**config.mk**
```make
export PLATFORM = asap7
export DESIGN_NAME = ram_burst_writer
export DESIGN_NICKNAME = d
export VERILOG_FILES = /design/src/rtl/ram_burst_writer.sv
export SDC_FILE = /design/constraint.sdc
export NUM_CORES = 1
export LEC_CHECK = 0
export BUFFER_PORTS_ARGS = -buffer_cell BUFx2_ASAP7_75t_R
export CAP_MARGIN = 30
export CORE_MARGIN = 1.5
export CORE_UTILIZATION = 55
export CORNER = TC
export CTS_CLUSTER_DIAMETER = 10
export DETAILED_ROUTE_END_ITERATION = 12
export PLACE_DENSITY_LB_ADDON = 0.25
export SETUP_SLACK_MARGIN = 10.0
export SLEW_MARGIN = 20
export SYNTH_ARGS = -nofsm -noshare
export SYNTH_HDL_FRONTEND = slang
export SYNTH_SLANG_ARGS = --single-unit
```
**constraint.sdc**
```tcl
# times in ps, capacitances in fF
create_clock -name clk -period 310 [get_ports clk]
set_input_delay 62 -clock clk [delete_from_list [all_inputs] [get_ports clk]]
set_output_delay 62 -clock clk [all_outputs]
set_load 1 [all_outputs]
```
**src/rtl/ram_burst_writer.sv**
```systemverilog
// Burst writer: accepts a valid/ready word stream and writes it into an internal
// RAM from a programmable base address, wrapping at the top; async read port.
module ram_burst_writer #(
   parameter int DATA_WIDTH = 8,
   parameter int ADDR_WIDTH = 3
) (
   input  logic                  clk,
   input  logic                  rst_n,
   input  logic                  start,
   input  logic [ADDR_WIDTH-1:0] base_addr,
   input  logic [ADDR_WIDTH:0]   len,
   input  logic [DATA_WIDTH-1:0] in_data,
   input  logic                  in_valid,
   output logic                  in_ready,
   output logic                  busy,
   output logic                  done,
   output logic [ADDR_WIDTH:0]   wr_count,
   input  logic [ADDR_WIDTH-1:0] rd_addr,
   output logic [DATA_WIDTH-1:0] rd_q
);

   localparam int DEPTH = 1 << ADDR_WIDTH;

   typedef enum logic [1:0] {IDLE, WRITE, DONE} state_t;

   state_t                state, state_nxt;
   logic [ADDR_WIDTH-1:0] wr_ptr, wr_ptr_nxt;
   logic [ADDR_WIDTH:0]   remaining, remaining_nxt;
   logic [ADDR_WIDTH:0]   wr_count_nxt;
   logic                  wr_en;
   logic [DATA_WIDTH-1:0] mem [DEPTH];

   always_comb begin
      state_nxt     = state;
      wr_ptr_nxt    = wr_ptr;
      remaining_nxt = remaining;
      wr_count_nxt  = wr_count;
      wr_en         = 1'b0;
      in_ready      = 1'b0;
      busy          = 1'b0;
      done          = 1'b0;
      case (state)
         IDLE: begin
            if (start) begin
               wr_count_nxt = '0;
               if (len != '0) begin
                  wr_ptr_nxt    = base_addr;
                  remaining_nxt = len;
                  state_nxt     = WRITE;
               end else begin
                  state_nxt = DONE;
               end
            end
         end
         WRITE: begin
            in_ready = 1'b1;
            busy     = 1'b1;
            if (in_valid) begin
               wr_en         = 1'b1;
               wr_ptr_nxt    = wr_ptr + ADDR_WIDTH'(1);
               remaining_nxt = remaining - (ADDR_WIDTH+1)'(1);
               wr_count_nxt  = wr_count + (ADDR_WIDTH+1)'(1);
               if (remaining == (ADDR_WIDTH+1)'(1))
                  state_nxt = DONE;
            end
         end
         DONE: begin
            busy      = 1'b1;
            done      = 1'b1;
            state_nxt = IDLE;
         end
         default: state_nxt = IDLE;
      endcase
   end

   always_ff @(posedge clk) begin
      if (!rst_n) begin
         state     <= IDLE;
         wr_ptr    <= '0;
         remaining <= '0;
         wr_count  <= '0;
      end else begin
         state     <= state_nxt;
         wr_ptr    <= wr_ptr_nxt;
         remaining <= remaining_nxt;
         wr_count  <= wr_count_nxt;
      end
   end

   // Memory is never cleared; a reset edge suppresses the write it would abort.
   always_ff @(posedge clk) begin
      if (wr_en && rst_n)
         mem[wr_ptr] <= in_data;
   end

   assign rd_q = mem[rd_addr];

endmodule
```
==> impl_metrics.toml, run 1 <==
[outcome]
status = "finished, final reports clean"

[final_layout]
nets = 564
diodes = 0
final_core_util_pct = 64.49
fillCellCount = 590
layout-drive-gt1-share_pct = 40.22
syn2layout_area_growth_pct = 15.23
multi_input_area_sq_um = 31.27
seqCellArea_sq_um = 22.47

[drt]
drt-pass1-iter-count = 4
ant_nets = 0
drtIter0Drc = 113
vias = 4512
via_per_inst = 7.242
drt_wl_total_microns = 1231
wire_per_inst_microns = 1.976
drc = 0

[critical_path]
slowest_stage = "DFFHQNx1"
reg2reg_depth = 7
crit_end = "rd_q[2]"
reg2reg_to = "mem[6][0]$_DFFE_PP_"
crit_chain = "NAND2x1 > OA211x2 > OR3x1 > AND2x2 > BUFx3"
critPathCaptureType = "output pin"
path_class = "reg2out"
worstPathRequired_ps = 248
path_max_fanout = 2
worst_ep_arrival_time_ps = 248
start_kind = "flop"
cp-startpoint = "mem[5][2]$_DFFE_PP_"
rrSetupSlack_ps = 28
r2r-start = "state[0]$_SDFFE_PN0P_"
cp_slowest_stage_delay_ps = 65

[global_routing]
grt_max_degree = 19
grt_use_total_pct = 8.273
grt_first_pass_wirelength_microns = 1927
first_global_vias = 4003
overflow = 0

[yosys]
synthCells = 460
synth_area_sq_um = 59.53
syn_nets = 482
yosys.area.top_type_share_pct = 37.72
synth.avg_cell_area_sq_um = 0.1294
synth_top_area_cell = "DFFHQNx1"
synth_area_leaders = "DFFHQNx1, AOI21x1, AO21x1"
ys_seq_area_share_pct = 37.72
synthFlopType = "DFFHQNx1"
synth_most_common_cell = "DFFHQNx1"
synthArstFlopShare_pct = 0
ys_types = 31
ys_top_cells_by_count = "DFFHQNx1, AO21x1, INVx1, AOI21x1, NAND2x1"
yosysWarnings = 1
ys_seq_elements = 77

[sta]
rsz0062_at_grt = "yes"
slew_headroom_pct = 68.69
final.setup.tns_ps = 0
period_needed_ps = 309.7
post-route-period-util_pct = 99.91
slew_viol_final = 0
tightest_slew_ps = 100.2
hold_viol = 0
finalSetupViolations = 0
max_freq_mhz = 3229
worst_clock_skew_ps = 6.614

[cts]
cts_tree = "done"
htree_num_levels = 3
clockBufferDepth = 2
clock-sinks = 77
holdBufCountCts = 0
clock_latency_ps = 66
cts-buffers-inserted = 9
cts-root-buf = "BUFx2"
clk_pin_slew_ps = 40

[floorplanning]
start_util_pct = 55.96
core_sq_um = 106.4
dieArea_sq_um = 179.6
io_pins = 37
chipHeight_microns = 13.40
die_w_microns = 13.40
row_count = 38

[power]
vdd.ir_drop.worst_uv = 5848
clkPwrFrac_pct = 17.7
p_per_area_mw_per_mm2 = 13240
power_switching_share_pct = 30.21
p_int_mw = 0.6337
combPwrFrac_pct = 33.4
sequentialPowerShare_pct = 48.9
leakage_nw = 65.04
p_switching_mw = 0.2743

[worst_hold_path]
hp-class = "in2reg"

[placed_design]
portBuffers = 36
place_congestion = 0.5449
hpwl_microns = 882.7

[job]
maxCapViolations = 0
## placed cells by master (no fill, tap or decap)
cell       n
AND2x2    16
AND2x4     6
AND3x1    29
AND4x1     7
AND5x1     3
AND5x2     2
AO21x1    51
AO21x2    21
AO31x2     1
AO32x1     3
AO33x2     2
AOI21x1   41
AOI221x1   1
BUFx10     1
BUFx2     37
BUFx3     66
BUFx4f     1
BUFx6f     9
DFFHQNx1  76
DFFHQNx2   1
INVx1     46
INVx3      4
INVx4      1
INVx8      1
NAND2x1   38
NAND2x2    1
NOR2x1     4
OA211x2   37
OA21x2     8
OA31x2     2
OAI21x1    2
OR2x2      3
OR3x1     17
OR4x1      5
OR5x1      4
## power by group through the flow
stage	Sequential (mW)	Combinational, mW	Clock, mW
after detailed placement	0.464	0.241	0
final	0.444	0.303	0.161
after CTS	0.446	0.273	0.162
after floorplan	0.459	0.213	0
after global placement	0.463	0.239	0
after global routing	0.447	0.318	0.171
## state kept, by name, indices dropped and copies added (netlist names)
signal / cells
mem: 64
remaining: 4
state: 2
wr_count: 4
wr_ptr: 3
## critical path: cells and delay by family (launching register included)
| kind | cells | cell delay, ps |
|---|---|---|
| flip-flops | 1 | 65 |
| AO/OA/AOI/OAI | 1 | 37 |
| buffers and inverters | 1 | 17 |
| AND/OR/NAND/NOR | 3 | 62 |
## cell type report
cell class / instances / area share [%]
clock buffer: 13 / 1.637
clock inverter: 3 / 0.3188
inverter: 49 / 3.379
multi-input combinational: 304 / 45.59
sequential: 77 / 32.75
tap: 76 / 3.231
timing repair buffer: 101 / 13.09
## how the worst min path moves through the flow
stage / from / to / slack, ps / depth (start not counted)
after floorplan: mem[6][4]$_DFFE_PP_ / mem[6][4]$_DFFE_PP_ / 64 / 2
after global placement: mem[6][4]$_DFFE_PP_ / mem[6][4]$_DFFE_PP_ / 66 / 2
after detailed placement: mem[6][4]$_DFFE_PP_ / mem[6][4]$_DFFE_PP_ / 66 / 2
after CTS: in_data[4] / mem[5][4]$_DFFE_PP_ / 22 / 2
after global routing: in_data[4] / mem[5][4]$_DFFE_PP_ / 18 / 2
final: in_data[1] / mem[0][1]$_DFFE_PP_ / 23 / 2
## routing by layer
metal | global-route usage [%] | part of all wire, % | wire [microns]
M7 | 0 | 0 | 0
M5 | 2.427 | 2.3 | 28
M4 | 1.921 | 9.7 | 119
M3 | 16.63 | 48 | 592
M6 | 0 | 0 | 0
M2 | 19.14 | 40 | 490
## per-stage QoR
step | std cells | power [mW] | hold slack [ps] | setup slack, ps | instance area (sq um)
CTS | 602 | 0.8809 | 21.70 | -2.324 | 66.57
global placement | 560 | 0.7015 | 65.63 | 9.054 | 62.65
detailed placement | 560 | 0.7055 | 65.75 | 7.779 | 62.65
floorplan | 460 | 0.6717 | 63.64 | 32.86 | 59.53
finish | 623 | 0.9080 | 23.25 | 0.2846 | 68.60
global route | 623 | 0.9361 | 17.56 | -11.25 | 68.60
## logic make-up (layout without fill, tap and decap cells)
kind of cell	Yosys count	after routing	share of synthesized area, %
buffers and inverters	79	166	9.846
AO/OA/AOI/OAI	169	169	30.69
AND/OR/NAND/NOR	135	135	21.75
flip-flops	77	77	37.72
## what timing repair did
action	in CTS	in global routing
endpoints found under the hold margin	0	0
setup buffers	26	21
gates resized for setup	15	4
pin swaps	30	21
cloned	0	0
setup endpoints to repair	10	10
Note: power is estimated with default switching activity, not from simulation.
==> inputs of run 2 (changes only) <==
--- a/config.mk
+++ b/config.mk
@@ -7,7 +7,7 @@
 export LEC_CHECK = 0
 export BUFFER_PORTS_ARGS = -buffer_cell BUFx2_ASAP7_75t_R
 export CAP_MARGIN = 30
-export CORE_MARGIN = 1.5
+export CORE_MARGIN = 2.5
 export CORE_UTILIZATION = 55
 export CORNER = TC
 export CTS_CLUSTER_DIAMETER = 10
==> constraint.sdc (replaced) <==
# times in ps, capacitances in fF
create_clock -name clk -period 389 [get_ports clk]
set_input_delay 77.8 -clock clk [delete_from_list [all_inputs] [get_ports clk]]
set_output_delay 77.8 -clock clk [all_outputs]
set_load 1 [all_outputs]
==> run 2 against run 1 <==
Compared with the run above: power is 21% lower; first-iteration DRC count fell by 3.5%; via count shrank 5.6%; sequential cell count unchanged; critical path depth down 1; core utilization is 2.6 points lower; sequential power down 19%.
==> impl_metrics.toml, run 2 (same netlist as run 1, synthesis figures left out) <==
[sta]
slew_headroom_pct = 61.09
final.setup.tns_ps = 0
period_needed_ps = 357.2
slew_viol_final = 0
worst_clock_skew_ps = 6.058
hold_viol = 0
max_freq_mhz = 2799
post-route-period-util_pct = 91.83
finalSetupViolations = 0
tightest_slew_ps = 124.5
postLayoutSetupSlackWorst_ps = 31.78
rsz0062_at_grt = "no"

[critical_path]
rrSetupSlack_ps = 90
worst_ep_arrival_time_ps = 279
worstPathRequired_ps = 311
start_kind = "flop"
slowest_stage = "DFFHQNx2"
critPathCaptureType = "output pin"
cp_slowest_stage_delay_ps = 97
path_max_fanout = 15
crit_chain = "NAND2x1 > INVx3 > OR2x2 > BUFx2"
path_class = "reg2out"

[final_layout]
layout_common_cells = "DFFHQNx1, AO21x1, INVx1"
syn2layout_area_growth_pct = 7.103
final_common_cell = "DFFHQNx1"
multi_input_area_sq_um = 31.22
diodes = 0
fillCellCount = 575
largest_reg_flops = 64
top_regs = "mem x64, remaining x4, wr_count x4"
layout-drive-gt1-share_pct = 33.13
seqCellArea_sq_um = 22.47
nets = 509
final_core_util_pct = 61.88
max_flop_register = "mem"

[worst_hold_path]
hp-class = "in2reg"

[drt]
drt_wl_total_microns = 1205
ant_nets = 0
via_per_inst = 7.528
vias = 4261
drt-pass1-iter-count = 3
wl_m4_microns = 123
drc = 0
wire_per_inst_microns = 2.129
m3_length_microns = 580
drtIter0Drc = 109
wl_m2_microns = 461

[cts]
htree_num_levels = 3
cts-root-buf = "BUFx2"
cts_tree = "done"
clock_latency_ps = 66
postCtsSetupBuffers = 0
cts-buffers-inserted = 9
clock-sinks = 77
clockBufferDepth = 2
clk_pin_slew_ps = 39

[job]
maxCapViolations = 0

[global_routing]
grt_max_degree = 65
grt_first_pass_wirelength_microns = 1903
first_global_vias = 3845
grt_use_total_pct = 6.020
overflow = 0

[power]
p_per_area_mw_per_mm2 = 11270
vdd.ir_drop.worst_uv = 4177
leakage_nw = 56.20

[placed_design]
place_congestion = 0.5328
hpwl_microns = 866.6
post-place-ws_ps = 46.74
portBuffers = 36

[floorplanning]
dieArea_sq_um = 237.3
row_count = 37
io_pins = 37
core_sq_um = 103.0
chipHeight_microns = 15.40
start_util_pct = 57.78
die_w_microns = 15.40

[outcome]
status = "finished, final reports clean"
==> run 2: metrics by stage <==
stage / power (mW) / hold WS [ps] / cell area (sq um) / instances
floorplan: 0.5353 / 63.64 / 59.53 / 460
global placement: 0.5567 / 67.20 / 61.78 / 550
detailed placement: 0.5596 / 66.47 / 61.78 / 550
CTS: 0.7200 / 36.76 / 63.74 / 566
global route: 0.7396 / 33.76 / 63.76 / 566
finish: 0.7183 / 39.25 / 63.76 / 566
==> run 2: worst paths after layout <==
path	start	end	cells after the start
max	state[1]$_SDFFE_PN0P_	busy	4
min	in_data[5]	mem[1][5]$_DFFE_PP_	2
max reg2reg	state[0]$_SDFFE_PN0P_	mem[1][3]$_DFFE_PP_	5
min reg2reg	mem[6][5]$_DFFE_PP_	mem[6][5]$_DFFE_PP_	2
==> run 2: worst max-delay path: cells and delay by family (launching register included) <==
kind          cells  cell delay (ps)
simple gates      2               74
flops             1               97
buf+inv           2               42
==> run 2: final cells by class <==
cell class                      count  share of cell area (%)
Timing Repair Buffer               46                   5.763
Clock buffer                       16                   3.087
Multi-Input combinational cell    304                   48.96
Tap cell                           74                   3.384
Sequential cell                    77                   35.24
Inverter                           49                   3.567
==> run 2: what timing repair did <==
item	in CTS	in global routing
hold buffers	0	0
endpoints found under the setup margin	0	1
resized for setup	0	1
==> run 2: layer usage <==
metal	global-route usage, %	up-vias	part of all wire (%)
M7	0	-	0
M6	0	0	0
M5	2.074	0	3.2
M4	1.958	36	10
M3	11.49	254	48
M2	13.77	2293	38
M1	-	1678	-
==> run 2: power breakdown <==
group / internal, mW / switching, mW / total, mW
Sequential: 0.322 / 0.0368 / 0.359
Combinational: 0.100 / 0.0888 / 0.189
Clock: 0.0885 / 0.0820 / 0.171
==> inputs of run 3 (changes only) <==
--- a/config.mk
+++ b/config.mk
@@ -5,7 +5,7 @@
 export SDC_FILE = /design/constraint.sdc
 export NUM_CORES = 1
 export LEC_CHECK = 0
-export BUFFER_PORTS_ARGS = -buffer_cell BUFx2_ASAP7_75t_R
+export BUFFER_PORTS_ARGS = -buffer_cell BUFx3_ASAP7_75t_R
 export CAP_MARGIN = 30
 export CORE_MARGIN = 2.5
 export CORE_UTILIZATION = 55
==> run 3 against run 2 <==
Compared with the run above: global-route usage about the same; critical path type unchanged; clock skew up 1.2 ps; wire length down 1.2%; power down 4.0%; sequential power about the same; highest routed layer unchanged; clock-buffer cell count down 4; clock power down 19%; core utilization about the same.
==> impl_metrics.toml, run 3 (same netlist as run 1, synthesis figures left out) <==
[outcome]
status = "finished, final reports clean"

[power]
vdd.ir_drop.worst_uv = 3857
p_switching_mw = 0.2119
power_mw = 0.6895
combPwrFrac_pct = 28.0
clkPwrFrac_pct = 19.9
leakage_nw = 56.91
p_per_area_mw_per_mm2 = 10810
power_switching_share_pct = 30.73
sequentialPowerShare_pct = 52.1
p_int_mw = 0.4775

[final_layout]
top_regs = "mem x64, remaining x4, wr_count x4"
layout_common_cells = "DFFHQNx1, AO21x1, INVx1"
syn2layout_area_growth_pct = 7.127
fillCellCount = 551
final_common_cell = "DFFHQNx1"
layout-drive-gt1-share_pct = 32.99
diodes = 0
nets = 508
largest_reg_flops = 64
max_flop_register = "mem"

[cts]
clk_pin_slew_ps = 41
clockBufferDepth = 2
htree_num_levels = 3
holdBufCountCts = 0
clock_latency_ps = 66
cts_tree = "done"
cts-buffers-inserted = 9
cts-root-buf = "BUFx2"
clock-sinks = 77

[critical_path]
start_kind = "flop"
cp-startpoint = "state[1]$_SDFFE_PN0P_"
slowest_stage = "DFFHQNx2"
crit_chain = "NAND2x1 > INVx3 > OR2x2 > BUFx3"
cp_slowest_stage_delay_ps = 96
r2r-start = "state[0]$_SDFFE_PN0P_"
worst_ep_arrival_time_ps = 279
critPathCaptureType = "output pin"
worstPathRequired_ps = 311
crit_family = "flip-flops"
path_max_fanout = 14
path_class = "reg2out"
path_buf_inv = 2

[drt]
ant_nets = 0
drt-pass1-iter-count = 4
via_per_inst = 7.519
vias = 4248
wire_per_inst_microns = 2.108
drtIter0Drc = 126
drt_wl_total_microns = 1191
drc = 0

[sta]
hold_viol = 0
max_freq_mhz = 2801
worst_clock_skew_ps = 7.246
post-route-period-util_pct = 91.77
rsz0062_at_grt = "no"
slew_headroom_pct = 60.55
final.setup.tns_ps = 0
tightest_slew_ps = 126.2
slew_viol_final = 0
period_needed_ps = 357.0
finalSetupViolations = 0

[floorplanning]
start_util_pct = 57.78
core_sq_um = 103.0
row_count = 37
chipHeight_microns = 15.40
die_w_microns = 15.40
io_pins = 37
dieArea_sq_um = 237.3

[job]
maxCapViolations = 0

[placed_design]
hpwl_microns = 877.9
place_congestion = 0.5481
portBuffers = 36

[global_routing]
grt_max_degree = 35
grt_first_pass_wirelength_microns = 1921
overflow = 0
grt_use_total_pct = 5.988
first_global_vias = 3852

[worst_hold_path]
hp-class = "in2reg"
min_from = "in_data[6]"
## run 3: changes by cell type in the layout (fill, tap and decap cells not counted), sizes merged
cell and delta:
BUF -5, INV +4
## run 3: metal layers
layer	wire (microns)	GRT usage, %	up-vias
M4	123	2.119	35
M5	37	1.629	0
M6	0	0	0
M1	-	-	1676
M3	583	11.67	258
M2	447	13.62	2279
M7	0	0	-
## run 3: final cells by class
| class | count | area, sq um | share of cell area, % |
|---|---|---|---|
| Multi-Input combinational cell | 304 | 31.22 | 48.95 |
| Sequential cell | 77 | 22.47 | 35.23 |
| Timing Repair Buffer | 45 | 4.170 | 6.539 |
| Inverter | 49 | 2.274 | 3.567 |
| Tap cell | 74 | 2.158 | 3.384 |
| Clock buffer | 12 | 1.137 | 1.783 |
| Clock inverter | 4 | 0.3499 | 0.5487 |
## run 3: worst register-to-register path: cells and delay by family, from the launching register on
| kind | cells | stage delay, ps |
|---|---|---|
| AO/OA/AOI/OAI | 1 | 17 |
| flip-flops | 1 | 80 |
| AND/OR/NAND/NOR | 2 | 118 |
| buffers and inverters | 2 | 74 |
## run 3: final timing paths
| check | slack [ps] | to | cells after the start |
|---|---|---|---|
| max | 32 | busy | 4 |
| min | 33 | mem[5][6]$_DFFE_PP_ | 2 |
| max reg2reg | 89 | mem[2][3]$_DFFE_PP_ | 5 |
| min reg2reg | 64 | mem[6][5]$_DFFE_PP_ | 2 |
## run 3: power groups by stage
stage | Sequential, mW | Clock, mW | Combinational (mW)
CTS | 0.359 | 0.137 | 0.194
floorplan | 0.365 | 0 | 0.170
global placement | 0.371 | 0 | 0.192
detailed placement | 0.371 | 0 | 0.193
global route | 0.362 | 0.145 | 0.204
finish | 0.359 | 0.138 | 0.193
## run 3: stage by stage
stage / std cells / hold WS (ps) / instance area [sq um] / worst slack, ps / util, %
finish: 565 / 32.53 / 63.77 / 32.03 / 61.89
global route: 565 / 27.71 / 63.77 / 20.53 / 61.89
CTS: 565 / 31.58 / 63.76 / 16.26 / 61.88
detailed placement: 549 / 65.44 / 62.27 / 35.92 / 60.44
global placement: 549 / 64.96 / 62.27 / 43.31 / 60.44
floorplan: 460 / 63.64 / 59.53 / 80.26 / -
## run 3: what timing repair did
action,CTS,global route
setup endpoints to repair,0,1
resized for setup,0,1
setup buffers,0,0
